Note: the PDK is modified. The flow below ran on ASAP7 with modified .lib files, in which the cells' delays, pin capacitances and power were randomly rescaled. The results are therefore not those of the original ASAP7. The other PDK files (.lef, .gds, wire RC) are unchanged.

--- config.mk ---
export PLATFORM = asap7
export DESIGN_NAME = mips_mc_control_fsm
export DESIGN_NICKNAME = d
export VERILOG_FILES = /design/src/rtl/mips_mc_control_fsm.sv
export SDC_FILE = /design/constraint.sdc
export NUM_CORES = 1
export LEC_CHECK = 0
export BC_NLDM_LIB_FILES = /design/modified/asap7sc7p5t_AO_RVT_FF_nldm_211120.lib /design/modified/asap7sc7p5t_INVBUF_RVT_FF_nldm_220122.lib /design/modified/asap7sc7p5t_OA_RVT_FF_nldm_211120.lib /design/modified/asap7sc7p5t_SIMPLE_RVT_FF_nldm_211120.lib /design/modified/asap7sc7p5t_SEQ_RVT_FF_nldm_220123.lib
export BUFFER_PORTS_ARGS = -buffer_cell BUFx4_ASAP7_75t_R
export CORE_UTILIZATION = 49
export CORNER = BC
export DETAILED_ROUTE_END_ITERATION = 16
export PLACE_DENSITY_LB_ADDON = 0.2
export SYNTH_ARGS = -nofsm -noshare
export SYNTH_HDL_FRONTEND = slang
export SYNTH_SLANG_ARGS = --single-unit
--- constraint.sdc ---
# times in ps, capacitances in fF
create_clock -name clk -period 210 [get_ports clk]
set_input_delay 0 -clock clk [delete_from_list [all_inputs] [get_ports clk]]
set_output_delay 0 -clock clk [all_outputs]
set_load 2 [all_outputs]
--- src/rtl/mips_mc_control_fsm.sv ---
// Moore control unit for the multi-cycle MIPS datapath: one state per clock,
// every datapath strobe decoded from the state register.
module mips_mc_control_fsm #(
    parameter logic [3:0] ALU_AND = 4'h0,
    parameter logic [3:0] ALU_OR  = 4'h1,
    parameter logic [3:0] ALU_ADD = 4'h2,
    parameter logic [3:0] ALU_SUB = 4'h6,
    parameter logic [3:0] ALU_SLT = 4'h7,
    parameter logic [3:0] ALU_NOR = 4'hC
) (
    input  logic       clk,
    input  logic       reset,
    input  logic [5:0] Op,
    input  logic [5:0] Funct,
    output logic       IorD,
    output logic       MemWrite,
    output logic       IRWrite,
    output logic       PCWrite,
    output logic       BranchEq,
    output logic       BranchNeq,
    output logic       PCSrc,
    output logic       ALUSrcA,
    output logic       RegWrite,
    output logic       MemtoReg,
    output logic       RegDst,
    output logic [1:0] ALUSrcB,
    output logic [3:0] ALUControl,
    output logic [3:0] state_o,
    output logic       illegal_o
);

    typedef enum logic [3:0] {
        FETCH  = 4'd0,
        DECODE = 4'd1,
        MEMADR = 4'd2,
        MEMRD  = 4'd3,
        MEMWB  = 4'd4,
        MEMWR  = 4'd5,
        REX    = 4'd6,
        RWB    = 4'd7,
        BR     = 4'd8,
        IEX    = 4'd9,
        IWB    = 4'd10
    } state_t;

    localparam logic [5:0] OP_R    = 6'b000000;
    localparam logic [5:0] OP_LW   = 6'b100011;
    localparam logic [5:0] OP_SW   = 6'b101011;
    localparam logic [5:0] OP_BEQ  = 6'b000100;
    localparam logic [5:0] OP_BNE  = 6'b000101;
    localparam logic [5:0] OP_ADDI = 6'b001000;
    localparam logic [5:0] OP_ANDI = 6'b001100;
    localparam logic [5:0] OP_ORI  = 6'b001101;
    localparam logic [5:0] OP_SLTI = 6'b001010;

    localparam logic [5:0] FN_ADD = 6'b100000;
    localparam logic [5:0] FN_SUB = 6'b100010;
    localparam logic [5:0] FN_AND = 6'b100100;
    localparam logic [5:0] FN_OR  = 6'b100101;
    localparam logic [5:0] FN_NOR = 6'b100111;
    localparam logic [5:0] FN_SLT = 6'b101010;

    state_t state, state_next;

    // State register; reset always lands in FETCH so release starts a fetch.
    always_ff @(posedge clk) begin
        if (reset) state <= FETCH;
        else       state <= state_next;
    end

    // Next-state and Moore output decode; reset masks every write strobe.
    always_comb begin
        state_next = FETCH;
        IorD       = 1'b0;
        MemWrite   = 1'b0;
        IRWrite    = 1'b0;
        PCWrite    = 1'b0;
        BranchEq   = 1'b0;
        BranchNeq  = 1'b0;
        PCSrc      = 1'b0;
        ALUSrcA    = 1'b0;
        RegWrite   = 1'b0;
        MemtoReg   = 1'b0;
        RegDst     = 1'b0;
        ALUSrcB    = 2'b00;
        ALUControl = ALU_ADD;
        illegal_o  = 1'b0;
        case (state)
            FETCH: begin
                IRWrite    = 1'b1;
                ALUSrcB    = 2'b01;
                PCWrite    = 1'b1;
                state_next = DECODE;
            end
            DECODE: begin
                ALUSrcB = 2'b11;
                case (Op)
                    OP_LW, OP_SW:                       state_next = MEMADR;
                    OP_BEQ, OP_BNE:                     state_next = BR;
                    OP_ADDI, OP_ANDI, OP_ORI, OP_SLTI:  state_next = IEX;
                    OP_R: begin
                        case (Funct)
                            FN_ADD, FN_SUB, FN_AND, FN_OR, FN_NOR, FN_SLT:
                                state_next = REX;
                            default: begin
                                illegal_o  = 1'b1;
                                state_next = FETCH;
                            end
                        endcase
                    end
                    default: begin
                        illegal_o  = 1'b1;
                        state_next = FETCH;
                    end
                endcase
            end
            MEMADR: begin
                ALUSrcA    = 1'b1;
                ALUSrcB    = 2'b10;
                state_next = (Op == OP_LW) ? MEMRD : MEMWR;
            end
            MEMRD: begin
                IorD       = 1'b1;
                state_next = MEMWB;
            end
            MEMWB: begin
                MemtoReg   = 1'b1;
                RegWrite   = 1'b1;
                state_next = FETCH;
            end
            MEMWR: begin
                IorD       = 1'b1;
                MemWrite   = 1'b1;
                state_next = FETCH;
            end
            REX: begin
                ALUSrcA = 1'b1;
                case (Funct)
                    FN_SUB:  ALUControl = ALU_SUB;
                    FN_AND:  ALUControl = ALU_AND;
                    FN_OR:   ALUControl = ALU_OR;
                    FN_NOR:  ALUControl = ALU_NOR;
                    FN_SLT:  ALUControl = ALU_SLT;
                    default: ALUControl = ALU_ADD;
                endcase
                state_next = RWB;
            end
            RWB: begin
                RegDst     = 1'b1;
                RegWrite   = 1'b1;
                state_next = FETCH;
            end
            BR: begin
                ALUSrcA    = 1'b1;
                ALUControl = ALU_SUB;
                PCSrc      = 1'b1;
                BranchEq   = (Op == OP_BEQ);
                BranchNeq  = (Op == OP_BNE);
                state_next = FETCH;
            end
            IEX: begin
                ALUSrcA = 1'b1;
                ALUSrcB = 2'b10;
                case (Op)
                    OP_ANDI: ALUControl = ALU_AND;
                    OP_ORI:  ALUControl = ALU_OR;
                    OP_SLTI: ALUControl = ALU_SLT;
                    default: ALUControl = ALU_ADD;
                endcase
                state_next = IWB;
            end
            IWB: begin
                RegWrite   = 1'b1;
                state_next = FETCH;
            end
            default: begin
                // Unreachable codes: everything quiet, recover to FETCH.
                ALUControl = 4'h0;
                state_next = FETCH;
            end
        endcase
        if (reset) begin
            PCWrite   = 1'b0;
            IRWrite   = 1'b0;
            MemWrite  = 1'b0;
            RegWrite  = 1'b0;
            BranchEq  = 1'b0;
            BranchNeq = 1'b0;
            illegal_o = 1'b0;
        end
    end

    assign state_o = state;

endmodule

--- asap7_excerpts/config.mk ---
# Excerpt of asap7/config.mk
# The design's config.mk overrides what is set with ?=.
export DONT_USE_CELLS          = *x1p*_ASAP7* *xp*_ASAP7*
export DONT_USE_CELLS          += SDF* ICG*
export MIN_ROUTING_LAYER       ?= M2
export MIN_CLK_ROUTING_LAYER   ?= M4
export MAX_ROUTING_LAYER       ?= M7
--- asap7_excerpts/tech.lef ---
# Excerpt of asap7/lef/asap7_tech_1x_201209.lef
LAYER M1
  TYPE ROUTING ;
  DIRECTION VERTICAL ;
  PITCH 0.036 ;
  WIDTH 0.018 ;
END M1
LAYER M2
  TYPE ROUTING ;
  DIRECTION HORIZONTAL ;
  WIDTH 0.018 ;
  PITCH 0.045 0.036 ;
END M2
LAYER M3
  TYPE ROUTING ;
  DIRECTION VERTICAL ;
  PITCH 0.036 ;
  WIDTH 0.018 ;
END M3
LAYER M4
  TYPE ROUTING ;
  DIRECTION HORIZONTAL ;
  PITCH 0.048 ;
  WIDTH 0.024 ;
END M4
LAYER M5
  TYPE ROUTING ;
  DIRECTION VERTICAL ;
  PITCH 0.048 ;
  WIDTH 0.024 ;
END M5
LAYER M6
  TYPE ROUTING ;
  DIRECTION HORIZONTAL ;
  PITCH 0.064 ;
  WIDTH 0.032 ;
END M6
LAYER M7
  TYPE ROUTING ;
  DIRECTION VERTICAL ;
  PITCH 0.064 ;
  WIDTH 0.032 ;
  TYPE ROUTING ;
  DIRECTION VERTICAL ;
END M7
# Excerpt of asap7/lef/asap7sc7p5t_28_R_1x_220121a.lef
SITE asap7sc7p5t
  CLASS CORE ;
  SIZE 0.054 BY 0.270 ;
END asap7sc7p5t
--- asap7_excerpts/setRC.tcl ---
# Excerpt of asap7/setRC.tcl
# kohm/um and fF/um, for estimates until the routed wires are extracted.
set_layer_rc -layer M2 -resistance 4.62311E-02 -capacitance 1.84542E-01
set_layer_rc -layer M3 -resistance 3.63251E-02 -capacitance 1.53955E-01
set_layer_rc -layer M4 -resistance 2.03083E-02 -capacitance 1.89434E-01
set_layer_rc -layer M5 -resistance 1.93005E-02 -capacitance 1.71593E-01
set_layer_rc -layer M6 -resistance 1.18619E-02 -capacitance 1.76146E-01
set_layer_rc -layer M7 -resistance 1.25311E-02 -capacitance 1.47030E-01
set_wire_rc -signal -resistance 3.23151E-02 -capacitance 1.73323E-01
set_wire_rc -clock -resistance 5.13971E-02 -capacitance 1.44549E-01
--- asap7_excerpts/modified/cells.lib ---
/* modified .lib (not the original values) */
/* Excerpt of the modified library that the flow read. Cells: for some kinds of gate, the type with
   the most instances after synthesis of run 1. Some cells of the worst setup path after synthesis
   of run 1 are included. Delay tables are given for some arcs of that path, cut to the rows and
   columns near its slews and loads. Where several tables fit an arc's edges, the slowest sets its
   delay; tables that set no delay on this path are left out. The other tables are samples, cut to
   their first index points. Units and nominal conditions, the same in each file, are given once.
   Other cells, attributes and tables are omitted. */
/* /design/modified/asap7sc7p5t_AO_RVT_FF_nldm_211120.lib (modified) */
library (asap7sc7p5t_AO_RVT_FF_nldm_211120) {
  delay_model : table_lookup;
  capacitive_load_unit (1,ff);
  leakage_power_unit : "1pW";
  time_unit : "1ps";
  voltage_unit : "1V";
  nom_voltage : 0.77;
  lu_table_template (delay_template_7x7_x1) {
    variable_1 : input_net_transition;
    variable_2 : total_output_net_capacitance;
  }
  cell (AO21x1_ASAP7_75t_R) {
    area : 0.08748;
    leakage_power () {
      value : 104.159;
    }
    pin (Y) {
      direction : output;
      function : "(A1 * A2) + (B)";
      timing () {
        related_pin : "A1";
        timing_sense : positive_unate;
        timing_type : combinational;
        cell_rise (delay_template_7x7_x1) {
          index_1 ("5, 10, 20");
          index_2 ("0.72, 1.44, 2.88");
          values ( \
            "9.22912, 10.9317, 13.9813", \
            "9.88627, 11.5916, 14.6372", \
            "10.9743, 12.7109, 15.7888" \
          );
        }
      }
    }
    pin (A1) {
      direction : input;
      capacitance : 0.638608;
      rise_capacitance : 0.638608;
      fall_capacitance : 0.629945;
    }
    pin (A2) {
      direction : input;
      capacitance : 0.653198;
      rise_capacitance : 0.653198;
      fall_capacitance : 0.653021;
    }
    pin (B) {
      direction : input;
      capacitance : 0.653497;
      rise_capacitance : 0.645623;
      fall_capacitance : 0.653497;
    }
  }
}
/* /design/modified/asap7sc7p5t_INVBUF_RVT_FF_nldm_220122.lib (modified) */
library (asap7sc7p5t_INVBUF_RVT_FF_nldm_211120) {
  lu_table_template (delay_template_7x7_x1) {
    variable_1 : input_net_transition;
    variable_2 : total_output_net_capacitance;
  }
  cell (BUFx2_ASAP7_75t_R) {
    area : 0.0729;
    leakage_power () {
      value : 215.707;
    }
    pin (Y) {
      direction : output;
      function : "A";
    }
    pin (A) {
      direction : input;
      capacitance : 0.536649;
      rise_capacitance : 0.536649;
      fall_capacitance : 0.536337;
    }
  }
  cell (BUFx3_ASAP7_75t_R) {
    area : 0.08748;
    pin (Y) {
      direction : output;
      function : "A";
      timing () {
        related_pin : "A";
        timing_sense : positive_unate;
        timing_type : combinational;
        cell_rise (delay_template_7x7_x1) {
          index_1 ("10, 20, 40");
          index_2 ("1.44, 2.88, 5.76");
          values ( \
            "10.5022, 11.8221, 14.1315", \
            "12.6604, 13.996, 16.3155", \
            "15.5176, 16.9028, 19.2484" \
          );
        }
      }
    }
    pin (A) {
      direction : input;
      capacitance : 0.644967;
      rise_capacitance : 0.64483;
      fall_capacitance : 0.644967;
    }
  }
  cell (INVx1_ASAP7_75t_R) {
    area : 0.04374;
    leakage_power () {
      value : 45.0104;
    }
    pin (Y) {
      direction : output;
      function : "!A";
    }
    pin (A) {
      direction : input;
      capacitance : 0.683716;
      rise_capacitance : 0.683678;
      fall_capacitance : 0.683716;
    }
  }
  cell (INVx2_ASAP7_75t_R) {
    area : 0.05832;
    pin (Y) {
      direction : output;
      function : "!A";
      timing () {
        related_pin : "A";
        timing_sense : negative_unate;
        timing_type : combinational;
        cell_rise (delay_template_7x7_x1) {
          index_1 ("20, 40");
          index_2 ("5.76, 11.52");
          values ( \
            "20.4322, 30.2749", \
            "27.2965, 39.143" \
          );
        }
      }
    }
    pin (A) {
      direction : input;
      capacitance : 1.32045;
      rise_capacitance : 1.31949;
      fall_capacitance : 1.32045;
    }
  }
}
/* /design/modified/asap7sc7p5t_OA_RVT_FF_nldm_211120.lib (modified) */
library (asap7sc7p5t_OA_RVT_FF_nldm_211120) {
  lu_table_template (delay_template_7x7_x1) {
    variable_1 : input_net_transition;
    variable_2 : total_output_net_capacitance;
  }
  cell (OA211x2_ASAP7_75t_R) {
    area : 0.11664;
    leakage_power () {
      value : 210.95;
    }
    pin (Y) {
      direction : output;
      function : "(A1 * B * C) + (A2 * B * C)";
      timing () {
        related_pin : "C";
        timing_sense : positive_unate;
        timing_type : combinational;
        when : "(A1 * !A2 * B)";
        cell_rise (delay_template_7x7_x1) {
          index_1 ("10, 20");
          index_2 ("1.44, 2.88");
          values ( \
            "28.303, 32.1922", \
            "30.1369, 34.0058" \
          );
        }
      }
    }
    pin (A1) {
      direction : input;
      capacitance : 0.416698;
      rise_capacitance : 0.413212;
      fall_capacitance : 0.416698;
    }
    pin (A2) {
      direction : input;
      capacitance : 0.439223;
      rise_capacitance : 0.438952;
      fall_capacitance : 0.439223;
    }
    pin (B) {
      direction : input;
      capacitance : 0.336503;
      rise_capacitance : 0.336503;
      fall_capacitance : 0.331324;
    }
    pin (C) {
      direction : input;
      capacitance : 0.344391;
      rise_capacitance : 0.344391;
      fall_capacitance : 0.338139;
    }
  }
  cell (OA31x2_ASAP7_75t_R) {
    area : 0.2187;
    pin (Y) {
      direction : output;
      function : "(A1 * B1) + (A2 * B1) + (A3 * B1)";
      timing () {
        related_pin : "A3";
        timing_sense : positive_unate;
        timing_type : combinational;
        cell_rise (delay_template_7x7_x1) {
          index_1 ("10, 20");
          index_2 ("1.44, 2.88, 5.76");
          values ( \
            "26.5132, 30.1632, 36.3004", \
            "30.3192, 33.949, 40.0726" \
          );
        }
      }
    }
    pin (A1) {
      direction : input;
      capacitance : 0.752181;
      rise_capacitance : 0.738223;
      fall_capacitance : 0.752181;
    }
    pin (A2) {
      direction : input;
      capacitance : 0.755498;
      rise_capacitance : 0.743246;
      fall_capacitance : 0.755498;
    }
    pin (A3) {
      direction : input;
      capacitance : 0.892191;
      rise_capacitance : 0.892191;
      fall_capacitance : 0.890967;
    }
    pin (B1) {
      direction : input;
      capacitance : 0.428246;
      rise_capacitance : 0.428246;
      fall_capacitance : 0.422453;
    }
  }
}
/* /design/modified/asap7sc7p5t_SIMPLE_RVT_FF_nldm_211120.lib (modified) */
library (asap7sc7p5t_SIMPLE_RVT_FF_nldm_250407) {
  lu_table_template (delay_template_7x7) {
    variable_1 : input_net_transition;
    variable_2 : total_output_net_capacitance;
  }
  power_lut_template (power_template_7x7) {
    variable_1 : input_transition_time;
    variable_2 : total_output_net_capacitance;
  }
  cell (AND3x1_ASAP7_75t_R) {
    area : 0.08748;
    cell_leakage_power : 130.899;
    leakage_power () {
      value : 130.899;
    }
    pin (Y) {
      direction : output;
      function : "(A * B * C)";
      internal_power () {
        related_pin : "C";
        rise_power (power_template_7x7) {
          index_1 ("5, 10, 20");
          index_2 ("0.72, 1.44, 2.88");
          values ( \
            "0.401959, 0.412874, 0.426047", \
            "0.390106, 0.400904, 0.414118", \
            "0.379109, 0.386173, 0.397944" \
          );
        }
      }
    }
    pin (A) {
      direction : input;
      capacitance : 0.699055;
      rise_capacitance : 0.698092;
      fall_capacitance : 0.699055;
    }
    pin (B) {
      direction : input;
      capacitance : 0.655318;
      rise_capacitance : 0.655318;
      fall_capacitance : 0.643365;
    }
    pin (C) {
      direction : input;
      capacitance : 0.690596;
      rise_capacitance : 0.690596;
      fall_capacitance : 0.677821;
    }
  }
  cell (AND3x2_ASAP7_75t_R) {
    area : 0.10206;
    pin (Y) {
      direction : output;
      function : "(A * B * C)";
      timing () {
        related_pin : "A";
        timing_sense : positive_unate;
        timing_type : combinational;
        cell_rise (delay_template_7x7) {
          index_1 ("20, 40");
          index_2 ("1.44, 2.88, 5.76, 11.52");
          values ( \
            "19.0917, 21.4208, 25.2991, 32.0455", \
            "22.6331, 25.0047, 28.9604, 35.7601" \
          );
        }
      }
    }
    pin (A) {
      direction : input;
      capacitance : 0.699915;
      rise_capacitance : 0.698994;
      fall_capacitance : 0.699915;
    }
    pin (B) {
      direction : input;
      capacitance : 0.655198;
      rise_capacitance : 0.655198;
      fall_capacitance : 0.643445;
    }
    pin (C) {
      direction : input;
      capacitance : 0.690704;
      rise_capacitance : 0.690704;
      fall_capacitance : 0.678033;
    }
  }
  cell (NAND2x1_ASAP7_75t_R) {
    area : 0.08748;
    cell_leakage_power : 88.3576;
    leakage_power () {
      value : 88.3576;
    }
    pin (Y) {
      direction : output;
      function : "(!A) + (!B)";
      timing () {
        related_pin : "A";
        timing_sense : negative_unate;
        timing_type : combinational;
        cell_rise (delay_template_7x7) {
          index_1 ("5, 10");
          index_2 ("0.72, 1.44");
          values ( \
            "10.3141, 12.9771", \
            "12.494, 15.1729" \
          );
        }
      }
    }
    pin (A) {
      direction : input;
      capacitance : 1.0574;
      rise_capacitance : 1.0574;
      fall_capacitance : 1.0244;
    }
    pin (B) {
      direction : input;
      capacitance : 1.05894;
      rise_capacitance : 1.05736;
      fall_capacitance : 1.05894;
    }
  }
  cell (NOR2x1_ASAP7_75t_R) {
    area : 0.08748;
    cell_leakage_power : 115.6;
    leakage_power () {
      value : 115.6;
    }
    pin (Y) {
      direction : output;
      function : "(!A * !B)";
      timing () {
        related_pin : "A";
        timing_sense : negative_unate;
        timing_type : combinational;
        cell_rise (delay_template_7x7) {
          index_1 ("5, 10");
          index_2 ("0.72, 1.44, 2.88");
          values ( \
            "9.26698, 11.8471, 16.8934", \
            "10.9315, 13.594, 18.6655" \
          );
        }
      }
      internal_power () {
        related_pin : "B";
        rise_power (power_template_7x7) {
          index_1 ("5, 10, 20");
          index_2 ("0.72, 1.44, 2.88");
          values ( \
            "0.623571, 0.637982, 0.649572", \
            "0.607549, 0.6195, 0.635249", \
            "0.604718, 0.610782, 0.620826" \
          );
        }
      }
    }
    pin (A) {
      direction : input;
      capacitance : 1.03497;
      rise_capacitance : 1.00011;
      fall_capacitance : 1.03497;
    }
    pin (B) {
      direction : input;
      capacitance : 1.04898;
      rise_capacitance : 1.04898;
      fall_capacitance : 1.04712;
    }
  }
  cell (OR2x2_ASAP7_75t_R) {
    area : 0.08748;
    cell_leakage_power : 199.714;
    leakage_power () {
      value : 199.714;
    }
    pin (Y) {
      direction : output;
      function : "(A) + (B)";
      timing () {
        related_pin : "A";
        timing_sense : positive_unate;
        timing_type : combinational;
        cell_rise (delay_template_7x7) {
          index_1 ("5, 10, 20");
          index_2 ("1.44, 2.88");
          values ( \
            "13.8552, 16.1398", \
            "15.3691, 17.6478", \
            "18.2223, 20.5009" \
          );
        }
      }
    }
    pin (A) {
      direction : input;
      capacitance : 0.539672;
      rise_capacitance : 0.52782;
      fall_capacitance : 0.539672;
    }
    pin (B) {
      direction : input;
      capacitance : 0.537719;
      rise_capacitance : 0.537719;
      fall_capacitance : 0.537183;
    }
  }
  cell (XOR2x2_ASAP7_75t_R) {
    area : 0.16038;
    cell_leakage_power : 351.716;
    leakage_power () {
      value : 351.716;
    }
    pin (Y) {
      direction : output;
      function : "(A * !B) + (!A * B)";
      timing () {
        related_pin : "A";
        timing_sense : non_unate;
        timing_type : combinational;
        cell_rise (delay_template_7x7) {
          index_1 ("5, 10, 20");
          index_2 ("1.44, 2.88");
          values ( \
            "27.461, 30.5343", \
            "29.2053, 32.2836", \
            "32.239, 35.3198" \
          );
        }
      }
    }
    pin (A) {
      direction : input;
      capacitance : 0.736911;
      rise_capacitance : 0.679852;
      fall_capacitance : 0.736911;
    }
    pin (B) {
      direction : input;
      capacitance : 0.800488;
      rise_capacitance : 0.800488;
      fall_capacitance : 0.795648;
    }
  }
}
/* /design/modified/asap7sc7p5t_SEQ_RVT_FF_nldm_220123.lib (modified) */
library (asap7sc7p5t_SEQ_RVT_FF_nldm_220123) {
  lu_table_template (delay_template_7x7) {
    variable_1 : input_net_transition;
    variable_2 : total_output_net_capacitance;
  }
  power_lut_template (passive_power_template_7x1) {
    variable_1 : input_transition_time;
  }
  cell (DFFHQNx1_ASAP7_75t_R) {
    area : 0.2916;
    leakage_power () {
      value : 185.359;
    }
    pin (QN) {
      direction : output;
      function : "IQN";
      timing () {
        related_pin : "CLK";
        timing_sense : non_unate;
        timing_type : rising_edge;
        cell_fall (delay_template_7x7) {
          index_1 ("5, 10, 20");
          index_2 ("2.88, 5.76, 11.52");
          values ( \
            "42.8125, 51.9383, 67.1592", \
            "44.3879, 53.5126, 68.7184", \
            "47.179, 56.3068, 71.5438" \
          );
        }
      }
    }
    pin (CLK) {
      direction : input;
      capacitance : 0.370627;
      rise_capacitance : 0.367389;
      fall_capacitance : 0.370627;
      internal_power () {
        when : "(!D * !QN)";
        fall_power (passive_power_template_7x1) {
          index_1 ("5, 10");
          values ( \
            "0.795632, 0.78921" \
          );
        }
      }
    }
    pin (D) {
      direction : input;
      capacitance : 0.441158;
      rise_capacitance : 0.441158;
      fall_capacitance : 0.439672;
    }
    ff (IQN,IQNN) {
      clocked_on : "CLK";
      next_state : "!D";
    }
  }
}
The following results are with the modified .lib, not the original.
-- Use of the excerpt's cells after synthesis of run 1
- cells by type (cell ; number ; total area (um^2)):
    AND3x1 ; 19 ; 1.662
    NOR2x1 ; 8 ; 0.700
    INVx1 ; 8 ; 0.350
    OA211x2 ; 5 ; 0.583
    AO21x1 ; 5 ; 0.437
    BUFx2 ; 5 ; 0.364
    DFFHQNx1 ; 4 ; 1.166
    NAND2x1 ; 3 ; 0.262
    INVx2 ; 3 ; 0.175
    OR2x2 ; 2 ; 0.175
    OA31x2 ; 1 ; 0.219
    XOR2x2 ; 1 ; 0.160
    AND3x2 ; 1 ; 0.102
    BUFx3 ; 1 ; 0.087
    other types (18) ; 37 ; 4.564
    total ; 103 ; 11.008

-- Worst setup path after synthesis of run 1, arc by arc
No wires, ideal clock.
- kind: flip-flop to flip-flop
- clock arrival at the launching flip-flop: 0.0 ps
- arcs (cell ; pins ; transitions ; input transition (ps) ; load (fF) ; cell delay (ps) ; arrival at the output (ps)):
    DFFHQNx1 ; CLK->QN ; rise->fall ; 0.0 ; 3.26 ; 42.4 ; 42.4
    INVx2 ; A->Y ; fall->rise ; 27.3 ; 6.57 ; 24.4 ; 66.9
    AND3x2 ; A->Y ; rise->rise ; 32.3 ; 3.70 ; 24.7 ; 91.6
    OA31x2 ; A3->Y ; rise->rise ; 14.0 ; 1.44 ; 28.0 ; 119.6
    OA211x2 ; C->Y ; rise->rise ; 13.4 ; 0.64 ; 26.8 ; 146.4
    BUFx3 ; A->Y ; rise->rise ; 10.6 ; 0.44 ; 9.7 ; 156.1
- data arrival time: 156.1 ps
- data required time: 194.8 ps
- setup slack: 38.7 ps

The following results are with the modified .lib, not the original.
==> flow_summary.json, run 1 <==
{
  "status": "completed",
  "min_to": "state_o[0]",
  "numCtsBuffers": 3,
  "die_h_um": 6.739,
  "drt_iter0_drc": 19,
  "finalCoreUtilization_pct": 71.40,
  "cts-resized-gates": 0,
  "power_uw": 120.4,
  "synth-seq-cells": 4,
  "fillers": 139,
  "synthDistinctLibCells": 32,
  "setup_viol": 0,
  "synth_warnings": 1,
  "reg2reg_depth": 4,
  "design.portCount": 36,
  "worstReg2RegEnd": "state_o[1]",
  "pwr-share-comb_pct": 45.1,
  "hold_class": "in2reg",
  "cts_root_buf": "BUFx2",
  "hold_buffers": 0,
  "largest_reg_flops": 4,
  "hp-start": "Op[3]",
  "crit_type": "reg2out",
  "p_per_area_nw_per_um2": 7818,
  "dr.pass1.iters": 3,
  "critPathLaunchType": "flip-flop",
  "clock_path_buffers": 2,
  "initial_utilization_pct": 51.05,
  "peakVddDrop_mv": 2.368,
  "vias_per_cell": 6.047,
  "place_area_um2": 15.18,
  "synth_area_um2": 11.01,
  "rsz0062_at_grt": "no",
  "ys_seq_area_share_pct": 10.60,
  "place_hpwl_um": 215,
  "syn2layout_area_growth_pct": 39.87,
  "crit_required_ps": 210,
  "core_um2": 21.56,
  "routed_wl_um": 247,
  "remaining_drc_errors": 0,
  "hold_viol": 0,
  "cts_setup_buffers": 0,
  "switching_power_uw": 35.13,
  "grt_max_degree": 11,
  "maxCapViolations": 0,
  "cts_tree": "built",
  "period_share_pct": 86.21,
  "first_global_vias": 1056,
  "pwr-share-clk_pct": 26.0,
  "num_vias": 1040,
  "h-tree-depth": 1,
  "pwr-share-seq_pct": 28.9,
  "clock_sinks": 4,
  "die_area_um2": 45.41,
  "synth_nets": 117,
  "layout.area.seq_um2": 1.166,
  "grtUsageTotal_pct": 7.409,
  "fin_skew_ps": 0.8132,
  "portBuffers": 35,
  "path_clk_slew_ps": 6,
  "clk_latency_ps": 20,
  "postSynthAreaPerCell_um2": 0.1069,
  "nets": 154,
  "diodes": 0,
  "crit_path_start": "state_o[1]",
  "p_int_uw": 85.23,
  "tns_ps": 0,
  "final_common_cell": "BUFx4",
  "grt_pass1_wl_um": 427,
  "wl_per_cell_um": 1.436,
  "fin_crit_ps": 181.0,
  "r2r_setup_slack_ps": 29,
  "drive_gt1_share_pct": 55.07,
  "grt.overflow.total": 0,
  "critPathMaxFanout": 9,
  "sw_frac_of_total_pct": 29.18,
  "cp.arrival_ps": 181,
  "fp-row-count": 17,
  "crit-reg2reg-launch": "state_o[1]",
  "synthCells": 103,
  "max_freq_ghz": 5.524,
  "gp_congestion": 0.4922,
  "synthArstFlopShare_pct": 0,
  "ant_nets": 0,
  "endpoint_kind": "output port",
  "leakagePower_uw": 0.02301,
  "ys.flop_type": "DFFHQNx1",
  "tightest_slew_ps": 71.22,
  "final_cell_area_um2": 15.40,
  "relSlewSlack_pct": 77.74,
  "die_w_um": 6.739,
  "min_path_cells": 3,
  "multiInputGateArea_um2": 8.296,
  "drv_slew": 0,
  "final_cell_mix": "35 x BUFx4, 19 x AND3x1, 9 x AND2x2"
}
cell usage after synthesis (2+ instances only):
cell	instances	area share (%)
NOR2x1	8	6.4
AND5x1	3	3.2
AO32x1	2	2.1
AO221x1	3	4.0
AND3x1	19	15
AO21x1	5	4.0
DFFHQNx1	4	11
BUFx2	5	3.3
OR3x1	2	1.6
INVx1	8	3.2
OA21x2	5	4.6
AND2x2	9	7.2
AND4x2	2	2.1
OR2x2	2	1.6
INVx2	3	1.6
OA211x2	5	5.3
NAND2x1	3	2.4
power by group through the flow:
stage	logic, uW	clock network [uW]	registers (uW)
CTS	54.5	31.2	34.7
finish	54.3	31.3	34.7
global route	56.5	33.2	34.8
global placement	54.2	0	35.1
detailed placement	54.4	0	35.2
floorplan	32.6	0	34.3
metal layers:
layer / wire [um] / share of wire [%] / global-route usage, %
M5: 11 / 4.5 / 3.184
M4: 30 / 12 / 3.499
M3: 111 / 45 / 14.58
M7: 0 / 0 / 0
M6: 0 / 0 / 0
M2: 93 / 38 / 14.99
how the worst max path moves through the flow:
stage                    end
2_1_floorplan     state_o[1]
3_3_place_gp      state_o[1]
3_5_place_dp      state_o[1]
4_1_cts        ALUControl[1]
5_1_grt            illegal_o
6_report           illegal_o
critical path, cell delays in order, from the launching register on:
cell and delay [ps]:
DFFHQNx1 65, INVx11 14, OR5x1 33, OR3x1 22, NOR2x1 10, BUFx4 15
kinds of logic after synthesis:
family,synth area share [%]
XOR/XNOR,1.457
flip-flops,10.60
AND/OR/NAND/NOR,47.81
AO/OA/AOI/OAI,26.09
buffers and inverters,14.04
stage by stage:
stage | hold slack [ps] | setup WS (ps) | instances
final | 16.30 | 28.96 | 172
after global placement | 36.40 | 30.30 | 169
after detailed placement | 36.25 | 28.16 | 169
after global routing | 15.93 | 25.19 | 172
after CTS | 15.90 | 30.22 | 172
after floorplan | 9.543 | 38.70 | 103
cell type report:
class,instances,area share (%)
multi-input cells,79,53.88
repair buffers,40,26.04
flip-flops and latches,4,7.576
well taps,34,6.439
inverters,12,4.640
clock buffers,3,1.420
Note: power is estimated with default switching activity, not from simulation.
==> inputs of run 2 (changes only) <==
--- a/config.mk
+++ b/config.mk
@@ -11,6 +11,7 @@
 export CORNER = BC
 export DETAILED_ROUTE_END_ITERATION = 16
 export PLACE_DENSITY_LB_ADDON = 0.2
+export RECOVER_POWER = 100
 export SYNTH_ARGS = -nofsm -noshare
 export SYNTH_HDL_FRONTEND = slang
 export SYNTH_SLANG_ARGS = --single-unit
The following results are with the modified .lib, not the original.
==> flow_summary.json, run 2 (same netlist as run 1, synthesis figures left out) <==
{
  "leakagePower_uw": 0.02257,
  "grt.overflow.total": 0,
  "die_w_um": 6.739,
  "wl_per_cell_um": 1.483,
  "cts_setup_buffers": 0,
  "max_freq_ghz": 5.260,
  "setup_viol": 0,
  "crit-reg2reg-launch": "state_o[3]",
  "grt_pass1_wl_um": 427,
  "hold_viol": 0,
  "final_cell_mix": "35 x BUFx4, 20 x AND3x1, 10 x INVx1",
  "core_um2": 21.56,
  "crit_required_ps": 210,
  "fin_skew_ps": 0.8527,
  "p_int_uw": 84.85,
  "rsz0062_at_grt": "no",
  "maxCapViolations": 0,
  "drv_slew": 0,
  "routed_wl_um": 255,
  "tightest_slew_ps": 70.93,
  "vias_per_cell": 6.360,
  "sw_frac_of_total_pct": 29.51,
  "fillers": 143,
  "grt_max_degree": 11,
  "hp-start": "Op[3]",
  "first_global_vias": 1056,
  "fp-row-count": 17,
  "crit_path_start": "state_o[3]",
  "path_clk_slew_ps": 6,
  "critPathMaxFanout": 9,
  "dr.pass1.iters": 2,
  "remaining_drc_errors": 0,
  "pwr-share-clk_pct": 26.3,
  "portBuffers": 35,
  "h-tree-depth": 1,
  "crit_type": "reg2out",
  "pwr-share-comb_pct": 44.9,
  "diodes": 0,
  "relSlewSlack_pct": 77.83,
  "numCtsBuffers": 3,
  "clock_sinks": 4,
  "gp_congestion": 0.4922,
  "tns_ps": 0,
  "final_cell_area_um2": 15.29,
  "cts_tree": "built",
  "die_h_um": 6.739,
  "die_area_um2": 45.41,
  "largest_reg_flops": 4,
  "initial_utilization_pct": 51.05,
  "period_share_pct": 90.54,
  "ant_nets": 0,
  "pwr-share-seq_pct": 28.8,
  "clock_path_buffers": 2,
  "cp.arrival_ps": 190,
  "peakVddDrop_mv": 2.359,
  "p_per_area_nw_per_um2": 7873,
  "design.portCount": 36,
  "hold_buffers": 0,
  "place_hpwl_um": 215,
  "critPathLaunchType": "flip-flop",
  "drive_gt1_share_pct": 52.17,
  "cts-resized-gates": 0,
  "switching_power_uw": 35.54,
  "endpoint_kind": "output port",
  "cts_root_buf": "BUFx2",
  "final_common_cell": "BUFx4",
  "status": "completed",
  "clk_latency_ps": 20,
  "drt_iter0_drc": 18,
  "syn2layout_area_growth_pct": 38.94,
  "num_vias": 1094,
  "place_area_um2": 15.18,
  "grtUsageTotal_pct": 7.409,
  "fin_crit_ps": 190.1,
  "nets": 154,
  "hold_class": "in2reg"
}
## run 2: cell types whose count changed in the layout (fill, tap and decap cells not counted)
cell and delta:
BUFx2 +3, AND3x1 +1, INVx2 -2, BUFx3 -3, INVx1 +2, AND4x1 +1, AND4x2 -1, AND3x2 -1
## run 2: power groups by stage
stage | Clock [uW] | Sequential (uW) | Combinational [uW]
after global routing | 33.2 | 34.8 | 56.0
after detailed placement | 0 | 35.2 | 54.4
after CTS | 31.2 | 34.7 | 54.5
after floorplan | 0 | 34.3 | 32.6
after global placement | 0 | 35.1 | 54.2
final | 31.6 | 34.7 | 54.1
## run 2: area by class of cell
type                    instances  area (um2)  share of cell area (%)
multi-input cells              79       8.267                   54.05
inverters                      12      0.6853                   4.480
clock buffers                   3      0.2187                   1.430
repair buffers                 40       3.966                   25.93
flip-flops and latches          4       1.166                   7.626
well taps                      34      0.9914                   6.482
## run 2: stage by stage
stage	instances	power [uW]	hold WS (ps)	utilization [%]	worst slack [ps]
after floorplan	103	66.85	9.543	-	38.70
after global placement	169	89.36	36.40	70.39	30.30
after detailed placement	169	89.56	36.25	70.39	28.16
after CTS	172	120.4	15.90	71.40	30.22
after global routing	172	124.0	15.93	70.93	14.96
final	172	120.4	16.26	70.93	19.87
## run 2: final timing paths
check                                   to  slack [ps]  cells past startpoint
worst max-delay path             illegal_o          20                      5
worst min-delay path            state_o[0]          16                      3
worst max register to register  state_o[1]          22                      4
worst min register to register  state_o[3]          74                      3
## run 2: worst max-delay path, stage by stage (launching register included)
cell and delay (ps):
DFFHQNx1 55, INVx1 31, OR5x1 36, OR3x1 22
NOR2x1 10, BUFx4 16
## run 2: layer usage
layer,vias up,wire (um),global-route usage [%]
M1,443,-,-
M2,552,91,14.99
M3,86,116,14.58
M4,13,34,3.499
M5,0,12,3.184
M6,0,0,0
M7,-,0,0
